<file path="config.mk">
export PLATFORM = asap7
export DESIGN_NAME = peripheral_bus_arbiter
export DESIGN_NICKNAME = d
export VERILOG_FILES = /design/src/rtl/peripheral_bus_arbiter.sv
export SDC_FILE = /design/constraint.sdc
export NUM_CORES = 1
export LEC_CHECK = 0
export BUFFER_PORTS_ARGS = -buffer_cell BUFx3_ASAP7_75t_R
export CORE_MARGIN = 1.5
export CORE_UTILIZATION = 35
export CORNER = TC
export DETAILED_ROUTE_END_ITERATION = 7
export PLACE_DENSITY = 0.74
export SYNTH_ARGS = -nofsm -noshare
export SYNTH_HDL_FRONTEND = slang
export SYNTH_SLANG_ARGS = --single-unit
</file>
<file path="constraint.sdc">
# times in ps, capacitances in fF
create_clock -name clk -period 280 [get_ports clk]
set_clock_uncertainty 5 [all_clocks]
set_input_delay 28 -clock clk [delete_from_list [all_inputs] [get_ports clk]]
set_output_delay 28 -clock clk [all_outputs]
set_load 2 [all_outputs]
</file>
<file path="src/rtl/peripheral_bus_arbiter.sv">
// peripheral_bus_arbiter: round-robin owner selection for the shared peripheral bus.
// One master owns the bus per transaction. Its strobes and payload are forwarded,
// and the slave's busy is returned to it. A hung slave is aborted after TIMEOUT_CYCLES.
// Ports:
//   clk, rst (async, active-low)
//   req_we/req_oe/req_address/req_byteSelect/req_dataWrite : packed per-master requests
//   req_busy/req_error/req_dataRead/req_grant               : per-master responses
//   peripheralBus_*                                         : forwarded bus and slave response
module peripheral_bus_arbiter #(
  parameter int unsigned REQUESTERS     = 4,
  parameter int unsigned ADDRESS_WIDTH  = 24,
  parameter int unsigned TIMEOUT_CYCLES = 255
) (
  input  logic                                clk,
  input  logic                                rst,
  input  logic [REQUESTERS-1:0]               req_we,
  input  logic [REQUESTERS-1:0]               req_oe,
  input  logic [REQUESTERS*ADDRESS_WIDTH-1:0] req_address,
  input  logic [REQUESTERS*4-1:0]             req_byteSelect,
  input  logic [REQUESTERS*32-1:0]            req_dataWrite,
  output logic [REQUESTERS-1:0]               req_busy,
  output logic [REQUESTERS-1:0]               req_error,
  output logic [31:0]                         req_dataRead,
  output logic [REQUESTERS-1:0]               req_grant,
  output logic                                peripheralBus_we,
  output logic                                peripheralBus_oe,
  output logic [ADDRESS_WIDTH-1:0]            peripheralBus_address,
  output logic [3:0]                          peripheralBus_byteSelect,
  output logic [31:0]                         peripheralBus_dataWrite,
  input  logic                                peripheralBus_busy,
  input  logic [31:0]                         peripheralBus_dataRead
);

  localparam int unsigned IDX_W = $clog2(REQUESTERS);
  localparam int unsigned CNT_W = (TIMEOUT_CYCLES == 0) ? 1 : $clog2(TIMEOUT_CYCLES + 1);
  localparam logic [CNT_W-1:0] CNT_LIMIT = CNT_W'(TIMEOUT_CYCLES);
  localparam logic TIMEOUT_EN = (TIMEOUT_CYCLES != 0);

  typedef enum logic {IDLE, OWNED} state_e;

  state_e                  state_q, state_d;
  logic [IDX_W-1:0]        owner_q, owner_d;
  logic [IDX_W-1:0]        last_q, last_d;
  logic [CNT_W-1:0]        cnt_q, cnt_d;
  logic [REQUESTERS-1:0]   grant_q, grant_d;

  logic [REQUESTERS-1:0]   req_c;
  logic                    any_req_c;
  logic [IDX_W-1:0]        winner_c;
  logic [IDX_W-1:0]        cand_c;
  logic                    found_c;
  logic                    owned_c;
  logic                    own_req_c;
  logic                    complete_c;
  logic                    abort_c;
  logic                    release_c;

  logic [ADDRESS_WIDTH-1:0] addr_a [REQUESTERS];
  logic [3:0]               bsel_a [REQUESTERS];
  logic [31:0]              wdat_a [REQUESTERS];

  // Unpack the per-master payload buses
  for (genvar i = 0; i < REQUESTERS; i++) begin : g_unpack
    assign addr_a[i] = req_address[i*ADDRESS_WIDTH +: ADDRESS_WIDTH];
    assign bsel_a[i] = req_byteSelect[i*4 +: 4];
    assign wdat_a[i] = req_dataWrite[i*32 +: 32];
  end

  assign req_c     = req_we | req_oe;
  assign any_req_c = |req_c;

  // Round-robin search starting just after the last owner; the last owner itself is tried last
  always_comb begin
    winner_c = '0;
    cand_c   = '0;
    found_c  = 1'b0;
    for (int unsigned k = 1; k <= REQUESTERS; k++) begin
      cand_c = IDX_W'((32'(last_q) + k) % REQUESTERS);
      if (!found_c && req_c[cand_c]) begin
        winner_c = cand_c;
        found_c  = 1'b1;
      end
    end
  end

  // Transaction status of the current owner
  always_comb begin
    owned_c    = (state_q == OWNED);
    own_req_c  = owned_c && req_c[owner_q];
    abort_c    = own_req_c && peripheralBus_busy && TIMEOUT_EN && (cnt_q == CNT_LIMIT);
    complete_c = own_req_c && !peripheralBus_busy;
    // Withdrawal releases ownership just like completion or abort
    release_c  = owned_c && (!own_req_c || complete_c || abort_c);
  end

  // State register
  always_ff @(posedge clk or negedge rst) begin
    if (!rst) begin
      state_q <= IDLE;
      owner_q <= '0;
      last_q  <= IDX_W'(REQUESTERS - 1);
      cnt_q   <= '0;
      grant_q <= '0;
    end else begin
      state_q <= state_d;
      owner_q <= owner_d;
      last_q  <= last_d;
      cnt_q   <= cnt_d;
      grant_q <= grant_d;
    end
  end

  // Next-state logic
  always_comb begin
    state_d = state_q;
    owner_d = owner_q;
    last_d  = last_q;
    cnt_d   = cnt_q;
    grant_d = grant_q;
    case (state_q)
      IDLE: begin
        if (any_req_c) begin
          state_d = OWNED;
          owner_d = winner_c;
          last_d  = winner_c;
          cnt_d   = '0;
          grant_d = REQUESTERS'(1) << winner_c;
        end
      end
      OWNED: begin
        if (release_c) begin
          if (any_req_c) begin
            owner_d = winner_c;
            last_d  = winner_c;
            cnt_d   = '0;
            grant_d = REQUESTERS'(1) << winner_c;
          end else begin
            state_d = IDLE;
            cnt_d   = '0;
            grant_d = '0;
          end
        end else if (peripheralBus_busy && (cnt_q != '1)) begin
          cnt_d = cnt_q + CNT_W'(1);
        end
      end
      default: state_d = IDLE;
    endcase
  end

  // Outputs: forwarding and owner responses are combinational from owner/state
  always_comb begin
    peripheralBus_we         = 1'b0;
    peripheralBus_oe         = 1'b0;
    peripheralBus_address    = '0;
    peripheralBus_byteSelect = '0;
    peripheralBus_dataWrite  = '0;
    req_busy                 = req_c;
    req_error                = '0;
    req_dataRead             = 32'hFFFF_FFFF;
    if (own_req_c) begin
      peripheralBus_we         = req_we[owner_q];
      peripheralBus_oe         = req_oe[owner_q];
      peripheralBus_address    = addr_a[owner_q];
      peripheralBus_byteSelect = bsel_a[owner_q];
      peripheralBus_dataWrite  = wdat_a[owner_q];
      req_busy[owner_q]        = peripheralBus_busy && !abort_c;
    end
    if (abort_c) begin
      req_error[owner_q] = 1'b1;
    end
    if (complete_c) begin
      req_dataRead = peripheralBus_dataRead;
    end
  end

  assign req_grant = grant_q;

endmodule

</file>
### Word-level counts from Yosys, hierarchy flattened

Cells that the tools add are included.
W data, S select, Z words.

| word-level totals | value |
|---|---|
| word-level logic and storage cells | 106 |
| output and inout port bits | 106 |
| register bits | 17 |
| bits of input ports | 283 |

| cells by class | value |
|---|---|
| bitwise operators | 3 |
| $add $sub $neg | 5 |
| reductions and logical operators | 22 |
| magnitude comparators | 7 |
| shifts and indexed selects | 1 |
| equality and inequality tests | 5 |
| muxes and demuxes | 58 |

Operator list:

| operator | count |
|---|---|
| $mux W32 | 4 |
| $mux W24 | 3 |
| $bmux W32 S2 | 1 |
| $bmux W24 S2 | 1 |
| $mux W4 | 8 |
| $mux W8 | 3 |
| $mux W2 | 8 |
| $pmux W8 S2 | 1 |
| $lt A2 B3 Y1 const B | 5 |
| $mux W1 | 15 |
| $bmux W1 S2 | 7 |
| $logic_and A1 B1 Y1 | 11 |
| $add A8 B1 Y8 const B | 1 |
| $bmux W4 S2 | 1 |
| $eq A8 B8 Y1 const B | 1 |
| $ne A8 B8 Y1 const B | 1 |
| $pmux W2 S2 | 2 |
| $pmux W4 S2 | 1 |
| $logic_not A1 Y1 | 6 |
| $add A2 B1 Y2 const B | 2 |
| $add A2 B2 Y2 const B | 2 |
| $bwmux W4 | 1 |
| $or A4 B4 Y4 | 1 |
| $reduce_and A2 Y1 | 2 |
| 12 further kinds | 13 |

### Depth between registers and ports, before layout

Gate-level depths: netlist of the first run.

| depth | value |
|---|---|
| depth in word-level cells | 17 |
| mapped depth | 6 |
| gate-level depth less buffers | 5 |

### Least setup slack after synthesis of the first run

No wires, ideal clock.

| timing path | value |
|---|---|
| kind | flip-flop to output port |
| from | register owner_q[0] |
| to | output peripheralBus_address[0] |
| setup slack | -19.2 ps |
| arrival | 266.2 ps |
| stages on the path, launching flop included | 7 |
| buffers on the path | 2 |
| cell sequence | DFFASRHQNx1 -> AND2x2 -> AO22x1 -> AO221x2 -> BUFx6f -> BUFx3 -> OA211x2 |

| between the ends | value |
|---|---|
| cells in the longest elaborated chain, start to end | 5 |

Ends and longest elaborated chain:

| item | line | RTL |
|---|---|---|
| from (decl) | 42 | `logic [IDX_W-1:0] owner_q, owner_d;` |
| from (signal assigned) | 106 | `owner_q <= owner_d;` |
| $not A2 Y3 (implied by the code) | 163 | `peripheralBus_address = addr_a[owner_q];` |
| $bmux W24 S2 | 163 |  |
| $mux W24 (implied by the code) (2 in series) | 163 |  |
| $mux W24 * | 160 | `if (own_req_c) begin` |
| to (decl) | 27 | `output logic [ADDRESS_WIDTH-1:0] peripheralBus_address,` |

Every way passes the cells marked *; elsewhere a longest branch is shown, timed or not. The select of a mux whose other input is x is not followed.

### Worst setup path in the final report of the first run

| timing path | value |
|---|---|
| from | register owner_q[1] |
| to | output peripheralBus_address[1] |

The elaborated chain is that of the path after synthesis.

==> results of run 1 <==
==> logic make-up (layout without fill, tap and decap cells) <==
kind of cell    after synthesis  in the layout  share of synthesized area
flops                        17             17                     0.1088
simple gates                265            265                     0.3970
other cells                   1             17                  0.0007384
compound gates              233            233                     0.4046
buf+inv                      77            473                    0.08885
==> critical path, delay by kind of cell (launching register included) <==
family	cells	cell delay, ps
buffers and inverters	4	86
DFF	1	73
and+or+nand+nor	2	60
AOI/OAI and AO/OA	2	60
==> registers in the layout (all words and copies together), names as in the netlist <==
signal and cells:
req_grant 4, cnt_q 8, last_q 2, owner_q 2, owned_c 1
==> power by group through the flow <==
stage / combinational (mW) / clock (mW) / sequential (mW)
2_1_floorplan: 1.47 / 0 / 0.106
3_3_place_gp: 2.15 / 0 / 0.101
3_5_place_dp: 2.15 / 0 / 0.102
4_1_cts: 2.28 / 0.0453 / 0.0989
5_1_grt: 2.62 / 0.0476 / 0.100
6_report: 2.53 / 0.0452 / 0.0989
==> routing by layer <==
metal | share of wire | global-route usage | up-vias
M7 | 0 | 0 | -
M6 | 0 | 0 | 0
M5 | 0.10 | 0.07136 | 2
M4 | 0.20 | 0.1015 | 197
M3 | 0.39 | 0.1948 | 653
M2 | 0.30 | 0.2212 | 3611
M1 | - | - | 2873
==> what timing repair did <==
action,CTS,global route
setup endpoints to repair,117,118
setup buffers,4,1
resized for setup,47,83
hold endpoints to repair,17,0
pin swaps,2,7
hold buffers,2,0
cloned,0,2
==> synth_stat cells <==
cell type	count
AND2x2	129
AND2x4	2
AND3x1	5
AND4x1	5
AND5x1	1
AO21x1	134
AO221x1	3
AO221x2	1
AO22x1	1
AO22x2	4
AO31x2	2
AO32x1	8
AOI211x1	2
AOI21x1	6
BUFx2	47
BUFx3	8
BUFx4f	1
BUFx6f	1
DFFASRHQNx1	17
INVx1	20
NAND2x1	3
NAND3x1	1
NOR2x1	10
OA211x2	66
OA21x2	3
OA31x2	1
OA33x2	1
OAI21x1	1
OR2x2	101
OR3x1	5
OR4x1	3
TIEHIx1	1
==> worst paths after layout <==
| check | cells after the start | endpoint | start | slack [ps] |
|---|---|---|---|---|
| setup / recovery | 8 | peripheralBus_address[1] | owner_q[1] | -107 |
| hold / removal | 3 | cnt_q[2] | rst | 9 |
| setup reg to reg | 7 | req_grant[0] | owner_q[1] | -35 |
| hold reg to reg | 1 | cnt_q[7] | cnt_q[7] | 56 |
| max in group asynchronous | 3 | last_q[1] | rst | 217 |
| min in group clk | 3 | cnt_q[5] | peripheralBus_busy | 12 |
==> cell type report <==
type | instances | area (um2)
fill | 930 | 58.42
multi-input combinational | 498 | 48.19
timing repair buffer | 449 | 46.63
sequential | 17 | 6.444
tap | 94 | 2.741
inverter | 20 | 0.9185
tie | 17 | 0.7436
clock buffer | 4 | 0.3791
==> per-stage QoR <==
stage / TNS, ps / cell area [um2]
floorplan: -1109 / 60.33
global placement: -3130 / 97.73
detailed placement: -3283 / 97.73
CTS: -9046 / 101.4
global route: -10531 / 106.0
finish: -9712 / 106.0
==> flow_metrics.env, run 1 <==
export IMPL_status="finished, violations left"
export IMPL_violations="negative setup slack"
export IMPL_final_common_cell="BUFx3"
export IMPL_p_comb_frac=0.946
export IMPL_core_um2=164.5
export IMPL_whs_ps=9.395
export IMPL_root_buffer="BUFx4"
export IMPL_seqPwrFrac=0.037
export IMPL_row_count=47
export IMPL_viasPerCell=6.675
export IMPL_final_cells=1099
export IMPL_clk_pin_slew_ps=20
export IMPL_syn_inst=593
export IMPL_fin_crit_ps=387.0
export IMPL_crit_arrival_ps=354
export IMPL_tightest_slew_ps=222.3
export IMPL_dr_wl_m3_mm=1.058
export IMPL_dp_hpwl_mm=2.209
export IMPL_hold_viol_final=0
export IMPL_pwr_share_clk=0.017
export IMPL_die_h_um=16.01
export IMPL_cp_cell_sequence="BUFx3 -> BUFx6f -> BUFx12f -> AND2x2 -> AO21x1 -> OR2x2 -> OA211x2 -> BUFx6f"
export IMPL_ys_ff_latch=17
export IMPL_area_growth_pct=79.00
export IMPL_wire_per_inst_um=2.449
export IMPL_finalCritPeriodShare=1.382
export IMPL_start_util=0.3602
export IMPL_criticalPathCategory="register to output pin"
export IMPL_antenna_cells=0
export IMPL_synth_top_area_cell="AO21x1"
export IMPL_wl_m2_um=818
export IMPL_rsz0062_at_grt="true"
export IMPL_p_per_area_nw_per_um2=25190
export IMPL_drive_gt1_frac=0.7642
export IMPL_drt_drc_violations_left=0
export IMPL_clock_latency_ps=51
export IMPL_dieArea_um2=256.3
export IMPL_yosys_top_cells_area="AO21x1, AND2x2, OR2x2"
export IMPL_cp_slowest_cell="DFFASRHQNx1"
export IMPL_postRouteAntennaNets=0
export IMPL_wl_mm=2.692
export IMPL_drt_initial_drc_count=150
export IMPL_hold_path_class="input pin to asynchronous set/reset pin"
export IMPL_slew_violations=0
export IMPL_pre_cts_ws_ps=-38.04
export IMPL_crit_required_ps=247
export IMPL_syn_avg_cell_area_um2=0.09990
export IMPL_ys_types=32
export IMPL_io_buffers=388
export IMPL_total_switching_power_mw=1.028
export IMPL_internal_power_mw=1.643
export IMPL_yosysSeqAreaShare=0.1088
export IMPL_netlist_area_um2=59.24
export IMPL_grt_pass1_vias=6797
export IMPL_power_total_mw=2.671
export IMPL_grtUsageTotal=0.1180
export IMPL_htreeDepth=1
export IMPL_post_route_util=0.6448
export IMPL_cts_sinks=17
export IMPL_dr_wl_m4_um=537
export IMPL_grt_ovfl_total=0
export IMPL_fin_ws_ps=-107.0
export IMPL_firstDrtPassIters=4
export IMPL_grt_pass1_wl_mm=3.883
export IMPL_critical_path_peak_fanout=48
export IMPL_cpMostUsedCell="BUFx6f"
export IMPL_max_freq_mhz=2584
export IMPL_report_final_setup_viol=117
export IMPL_fin_nets=1289
export IMPL_startpoint_type="register"
export IMPL_route_vias_total=7336
export IMPL_cts_tree="built"
export IMPL_grt_max_degree=67
export IMPL_synth_top_cell_area_share=0.1979
export IMPL_die_w_um=16.01
export IMPL_yosysWarnings=1
export IMPL_slew_headroom=0.3053
export IMPL_placed_cells=1087
export IMPL_irDropWorstVdd_uv=6700
export IMPL_clockBufferDepth=2
export IMPL_ioPinCount=389
export IMPL_cpPeakStageDelay_ps=73
export IMPL_p_leak_nw=112.0
export IMPL_cts_buffers=3
export IMPL_switching_share=0.3849
export IMPL_cp_end_kind="output pin"
export IMPL_mostFrequentLayoutCells="BUFx3, AO21x1, AND2x2, BUFx6f, OR2x2"
export IMPL_drv_cap=0
export IMPL_place_congestion=0.5940
Note: power is estimated with default switching activity, not from simulation.
==> inputs of run 2 (changes only) <==
==> config.mk (replaced) <==
export PLATFORM = asap7
export DESIGN_NAME = peripheral_bus_arbiter
export DESIGN_NICKNAME = d
export VERILOG_FILES = /design/src/rtl/peripheral_bus_arbiter.sv
export SDC_FILE = /design/constraint.sdc
export NUM_CORES = 1
export LEC_CHECK = 0
export BUFFER_PORTS_ARGS = -buffer_cell BUFx2_ASAP7_75t_R
export CORE_MARGIN = 1.5
export CORE_UTILIZATION = 38
export CORNER = TC
export DETAILED_ROUTE_END_ITERATION = 7
export PLACE_DENSITY = 0.79
export SLEW_MARGIN = 20
export SYNTH_ARGS = -nofsm -noshare
export SYNTH_HDL_FRONTEND = slang
export SYNTH_SLANG_ARGS = --single-unit
==> flow_metrics.env, run 2 (same netlist as run 1, synthesis figures left out) <==
export IMPL_status="finished, violations left"
export IMPL_violations="negative setup slack"
export IMPL_crit_buf_inv=3
export IMPL_crit_arrival_ps=346
export IMPL_viasPerCell=6.775
export IMPL_grt_ovfl_total=0
export IMPL_final_common_cell="BUFx2"
export IMPL_drive_gt1_frac=0.7632
export IMPL_cp_slowest_cell="DFFASRHQNx1"
export IMPL_core_um2=150.9
export IMPL_grtUsageTotal=0.1243
export IMPL_hold_viol_final=0
export IMPL_final_cells=1095
export IMPL_die_h_um=15.49
export IMPL_place_congestion=0.6097
export IMPL_p_leak_nw=88.49
export IMPL_cts_tree="built"
export IMPL_cp_cell_sequence="AND2x2 -> AO22x1 -> AO221x2 -> BUFx6f -> BUFx12f -> OA211x2 -> BUFx6f"
export IMPL_cts_sinks=17
export IMPL_cpPeakStageDelay_ps=79
export IMPL_largest_register_ffs=8
export IMPL_multi_input_area_um2=47.62
export IMPL_clock_latency_ps=50
export IMPL_seq_area_um2=6.444
export IMPL_drv_cap=0
export IMPL_regMostFlops="cnt_q"
export IMPL_root_buffer="BUFx4"
export IMPL_critical_path_peak_fanout=12
export IMPL_startpoint_type="register"
export IMPL_tightest_slew_ps=177.4
export IMPL_route_vias_total=7419
export IMPL_fin_ws_ps=-98.82
export IMPL_wire_per_inst_um=2.411
export IMPL_report_final_setup_viol=116
export IMPL_finalCritPeriodShare=1.353
export IMPL_cpMostUsedCell="BUFx6f"
export IMPL_postRouteAntennaNets=0
export IMPL_fin_crit_ps=378.8
export IMPL_cp_end_kind="output pin"
export IMPL_dp_hpwl_mm=2.181
export IMPL_clk_pin_slew_ps=19
export IMPL_p_per_area_nw_per_um2=24790
export IMPL_antenna_cells=0
export IMPL_cp_top_family="compound AO/OA/AOI/OAI gates"
export IMPL_dieArea_um2=239.8
export IMPL_hold_path_class="input pin to asynchronous set/reset pin"
export IMPL_fin_nets=1289
export IMPL_mostFrequentLayoutCells="BUFx2, AO21x1, AND2x2, OR2x2, OA211x2"
export IMPL_max_freq_mhz=2640
export IMPL_area_growth_pct=61.90
export IMPL_criticalPathCategory="register to output pin"
export IMPL_placed_cells=1075
export IMPL_row_count=45
export IMPL_htreeDepth=1
export IMPL_io_buffers=388
export IMPL_die_w_um=15.49
export IMPL_rsz0062_at_grt="true"
export IMPL_drt_drc_violations_left=0
export IMPL_fin_tns_setup_ps=-9341
export IMPL_nFillCells=846
export IMPL_slew_headroom=0.4455
export IMPL_slew_violations=0
export IMPL_grt_max_degree=67
export IMPL_irDropWorstVdd_uv=5707
export IMPL_ioPinCount=389
export IMPL_cts_buffers=3
export IMPL_grt_pass1_vias=6879
export IMPL_wl_mm=2.640
export IMPL_drt_initial_drc_count=188
export IMPL_firstDrtPassIters=4
export IMPL_start_util=0.3926
export IMPL_crit_required_ps=247
export IMPL_clockBufferDepth=2
export IMPL_grt_pass1_wl_mm=3.838
## run 2: routing by layer
layer  GRT usage  up-vias  wire (um)
M6             0        0          0
M3        0.2118      745       1033
M7             0        -          0
M1             -     2873          -
M4        0.1098      209        572
M2        0.2218     3592        747
M5       0.07734        0        286
## run 2: what timing repair did
item	4_1_cts	5_1_grt
resized for setup	74	5
setup endpoints to repair	115	118
pin swaps	2	5
hold buffers	4	0
setup buffers	7	0
gates cloned	3	2
hold endpoints to repair	17	0
## run 2: area by class of cell
type	count	share of cell area
clock buffer	4	0.003953
inverter	20	0.009577
multi-input combinational	498	0.4965
sequential	17	0.06719
tap	90	0.02736
tie	17	0.007753
timing repair buffer	449	0.3877
## run 2: metrics by stage
step | power [mW] | instance area (um2) | setup WS [ps] | hold slack (ps) | utilization
floorplan | 1.580 | 60.33 | -14.08 | -3.668 | -
global placement | 2.067 | 91.14 | -44.56 | 35.49 | 0.6040
detailed placement | 2.072 | 91.14 | -45.71 | 35.45 | 0.6040
CTS | 2.350 | 95.43 | -92.82 | 9.963 | 0.6324
global route | 2.466 | 95.91 | -106.8 | 11.94 | 0.6356
finish | 2.378 | 95.91 | -98.82 | 11.04 | 0.6356
## run 2: report_power, final
group	total, mW	internal, mW	switching [mW]
combinational	2.23	1.29	0.941
clock	0.0446	0.0229	0.0217
sequential	0.101	0.0877	0.0131
total	2.38	1.40	0.976
## run 2: worst register-to-register path, stage delays in order (launching register included)
cell and delay, ps:
DFFASRHQNx1 79, BUFx6f 30, INVx3 8, AND4x1 29
AO221x2 29, BUFx6f 26, BUFx3 26, AOI211x1 26
BUFx3 29, AOI21x1 13
## run 2: worst paths after layout
kind                                          from                          end  slack [ps]  depth (start not counted)
worst max-delay path                    owner_q[1]  peripheralBus_byteSelect[2]         -99                          7
worst max register to register          owner_q[1]                   owner_q[0]         -36                          9
worst min register to register            cnt_q[7]                     cnt_q[7]          55                          1
worst min-delay path                           rst                    last_q[0]          11                          4
max in group asynchronous                      rst                      owned_c         201                          5
min in group clk                peripheralBus_busy                     cnt_q[5]          16                          3
==> inputs of run 3 (changes only) <==
--- a/config.mk
+++ b/config.mk
@@ -7,10 +7,10 @@
 export LEC_CHECK = 0
 export BUFFER_PORTS_ARGS = -buffer_cell BUFx2_ASAP7_75t_R
 export CORE_MARGIN = 1.5
-export CORE_UTILIZATION = 38
+export CORE_UTILIZATION = 30
 export CORNER = TC
 export DETAILED_ROUTE_END_ITERATION = 7
-export PLACE_DENSITY = 0.79
+export PLACE_DENSITY = 0.65
 export SLEW_MARGIN = 20
 export SYNTH_ARGS = -nofsm -noshare
 export SYNTH_HDL_FRONTEND = slang
==> flow_metrics.env, run 3 (same netlist as run 1, synthesis figures left out) <==
export IMPL_violations="negative setup slack"
export IMPL_regMostFlops="cnt_q"
export IMPL_row_count=51
export IMPL_crit_required_ps=247
export IMPL_drv_cap=0
export IMPL_core_um2=193.3
export IMPL_drive_gt1_frac=0.7705
export IMPL_placed_area_um2=91.43
export IMPL_io_buffers=388
export IMPL_area_growth_pct=76.03
export IMPL_die_h_um=17.05
export IMPL_irDropWorstVdd_uv=5935
export IMPL_place_congestion=0.6035
export IMPL_cts_sinks=17
export IMPL_final_cells=1126
export IMPL_htreeDepth=1
export IMPL_post_route_util=0.5394
export IMPL_grtUsageTotal=0.1068
export IMPL_firstDrtPassIters=4
export IMPL_slew_headroom=0.3618
export IMPL_grt_max_degree=67
export IMPL_grt_ovfl_total=0
export IMPL_dieArea_um2=290.8
export IMPL_status="finished, violations left"
export IMPL_slew_violations=0
export IMPL_report_final_setup_viol=118
export IMPL_whs_ps=7.479
export IMPL_fin_ws_ps=-101.3
export IMPL_finalCritPeriodShare=1.362
export IMPL_grt_use_m4=0.06674
export IMPL_grt_pass1_vias=7063
export IMPL_route_vias_total=7539
export IMPL_crit_arrival_ps=348
export IMPL_wl_mm=2.802
export IMPL_cts_tree="built"
export IMPL_drt_drc_violations_left=0
export IMPL_cp_end_kind="output pin"
export IMPL_power_total_mw=2.750
export IMPL_clk_pin_slew_ps=22
export IMPL_cp_slowest_cell="DFFASRHQNx1"
export IMPL_cts_buffers=3
export IMPL_final_common_cell="BUFx2"
export IMPL_root_buffer="BUFx4"
export IMPL_antenna_cells=0
export IMPL_mostFrequentLayoutCells="BUFx2, AO21x1, AND2x2, BUFx6f, OR2x2"
export IMPL_hold_viol_final=0
export IMPL_clock_latency_ps=52
export IMPL_cpMostUsedCell="BUFx3"
export IMPL_clockBufferDepth=2
export IMPL_cpPeakStageDelay_ps=75
export IMPL_placed_cells=1087
export IMPL_max_freq_mhz=2623
export IMPL_busiest_layer="M2"
export IMPL_hold_path_class="input pin to asynchronous set/reset pin"
export IMPL_cp_cell_sequence="BUFx3 -> INVx2 -> OA211x2 -> AO221x2 -> BUFx6f -> AND2x4 -> AO32x1 -> BUFx3"
export IMPL_ioPinCount=389
export IMPL_die_w_um=17.05
export IMPL_startpoint_type="register"
export IMPL_grt_pass1_wl_mm=3.918
export IMPL_nFillCells=1081
export IMPL_critical_path_peak_fanout=5
export IMPL_dp_hpwl_mm=2.155
export IMPL_postRouteAntennaNets=0
export IMPL_rsz0062_at_grt="true"
export IMPL_grt_use_m3=0.1812
export IMPL_tightest_slew_ps=204.2
export IMPL_drt_initial_drc_count=150
export IMPL_m2_usage=0.2121
export IMPL_fin_nets=1308
export IMPL_fin_crit_ps=381.3
export IMPL_wire_per_inst_um=2.488
export IMPL_design_area_um2=104.3
export IMPL_viasPerCell=6.695
export IMPL_start_util=0.3064
export IMPL_criticalPathCategory="register to output pin"
export IMPL_p_per_area_nw_per_um2=26370
export IMPL_p_leak_nw=104.8
export IMPL_largest_register_ffs=8
[run 3: cell types whose count changed in the layout (fill, tap and decap cells not counted), moves of 2 or more]
| cell | previous run | this run |
|---|---|---|
| BUFx12f | 6 | 8 |
| BUFx2 | 360 | 301 |
| BUFx6f | 35 | 109 |
| BUFx4f | 1 | 4 |
| AND2x2 | 129 | 124 |
| AND2x4 | 2 | 7 |
| BUFx3 | 47 | 43 |
[run 3: worst max-delay path, delay by kind of cell, from the launching register on]
family / cells / cell delay [ps]
AND/OR/NAND/NOR: 1 / 22
flip-flops: 1 / 75
AO/OA/AOI/OAI: 3 / 114
buffers and inverters: 4 / 84
[run 3: metal layers]
metal,up-vias,wire (um),part of all wire
M7,-,0,0
M1,2915,-,-
M5,0,316,0.11
M4,211,464,0.17
M3,664,1094,0.39
M6,0,0,0
M2,3749,926,0.33
[run 3: path summary, 6_finish.rpt]
kind / startpoint / to / slack, ps / cells past startpoint
min in group clk: peripheralBus_busy / cnt_q[5] / 15 / 3
setup / recovery: owner_q[0] / req_busy[1] / -101 / 8
hold / removal: rst / last_q[0] / 7 / 4
hold reg to reg: cnt_q[7] / cnt_q[7] / 55 / 1
setup reg to reg: owner_q[0] / owner_q[1] / -40 / 9
max in group asynchronous: rst / owner_q[1] / 203 / 5
[run 3: cell type report]
type                    count  area [um2]  area share
clock buffers               4      0.5103    0.004894
repair buffers            467       44.37      0.4255
inverters                  20      0.9185    0.008809
well taps                 102       2.974     0.02852
flip-flops and latches     17       6.444     0.06180
multi-input cells         499       48.32      0.4634
tie cells                  17      0.7436    0.007131
[run 3: repair_timing]
action / CTS / global route
setup endpoints to repair: 117 / 118
resized for setup: 219 / 37
hold endpoints to repair: 17 / 0
gates cloned: 11 / 3
setup buffers: 17 / 5
hold buffers: 4 / 0
pin swaps: 23 / 14
[run 3: stage by stage]
step | worst slack [ps] | setup TNS, ps
3_5_place_dp | -53.39 | -4871
3_3_place_gp | -50.31 | -4533
5_1_grt | -111.1 | -11176
6_report | -101.3 | -10095
4_1_cts | -99.25 | -9679
2_1_floorplan | -14.08 | -1109
[run 3: power by group]
| part | total [mW] | internal [mW] | switching (mW) |
|---|---|---|---|
| clock network | 0.0594 | 0.0343 | 0.0251 |
| registers | 0.100 | 0.0875 | 0.0127 |
| logic | 2.59 | 1.56 | 1.03 |
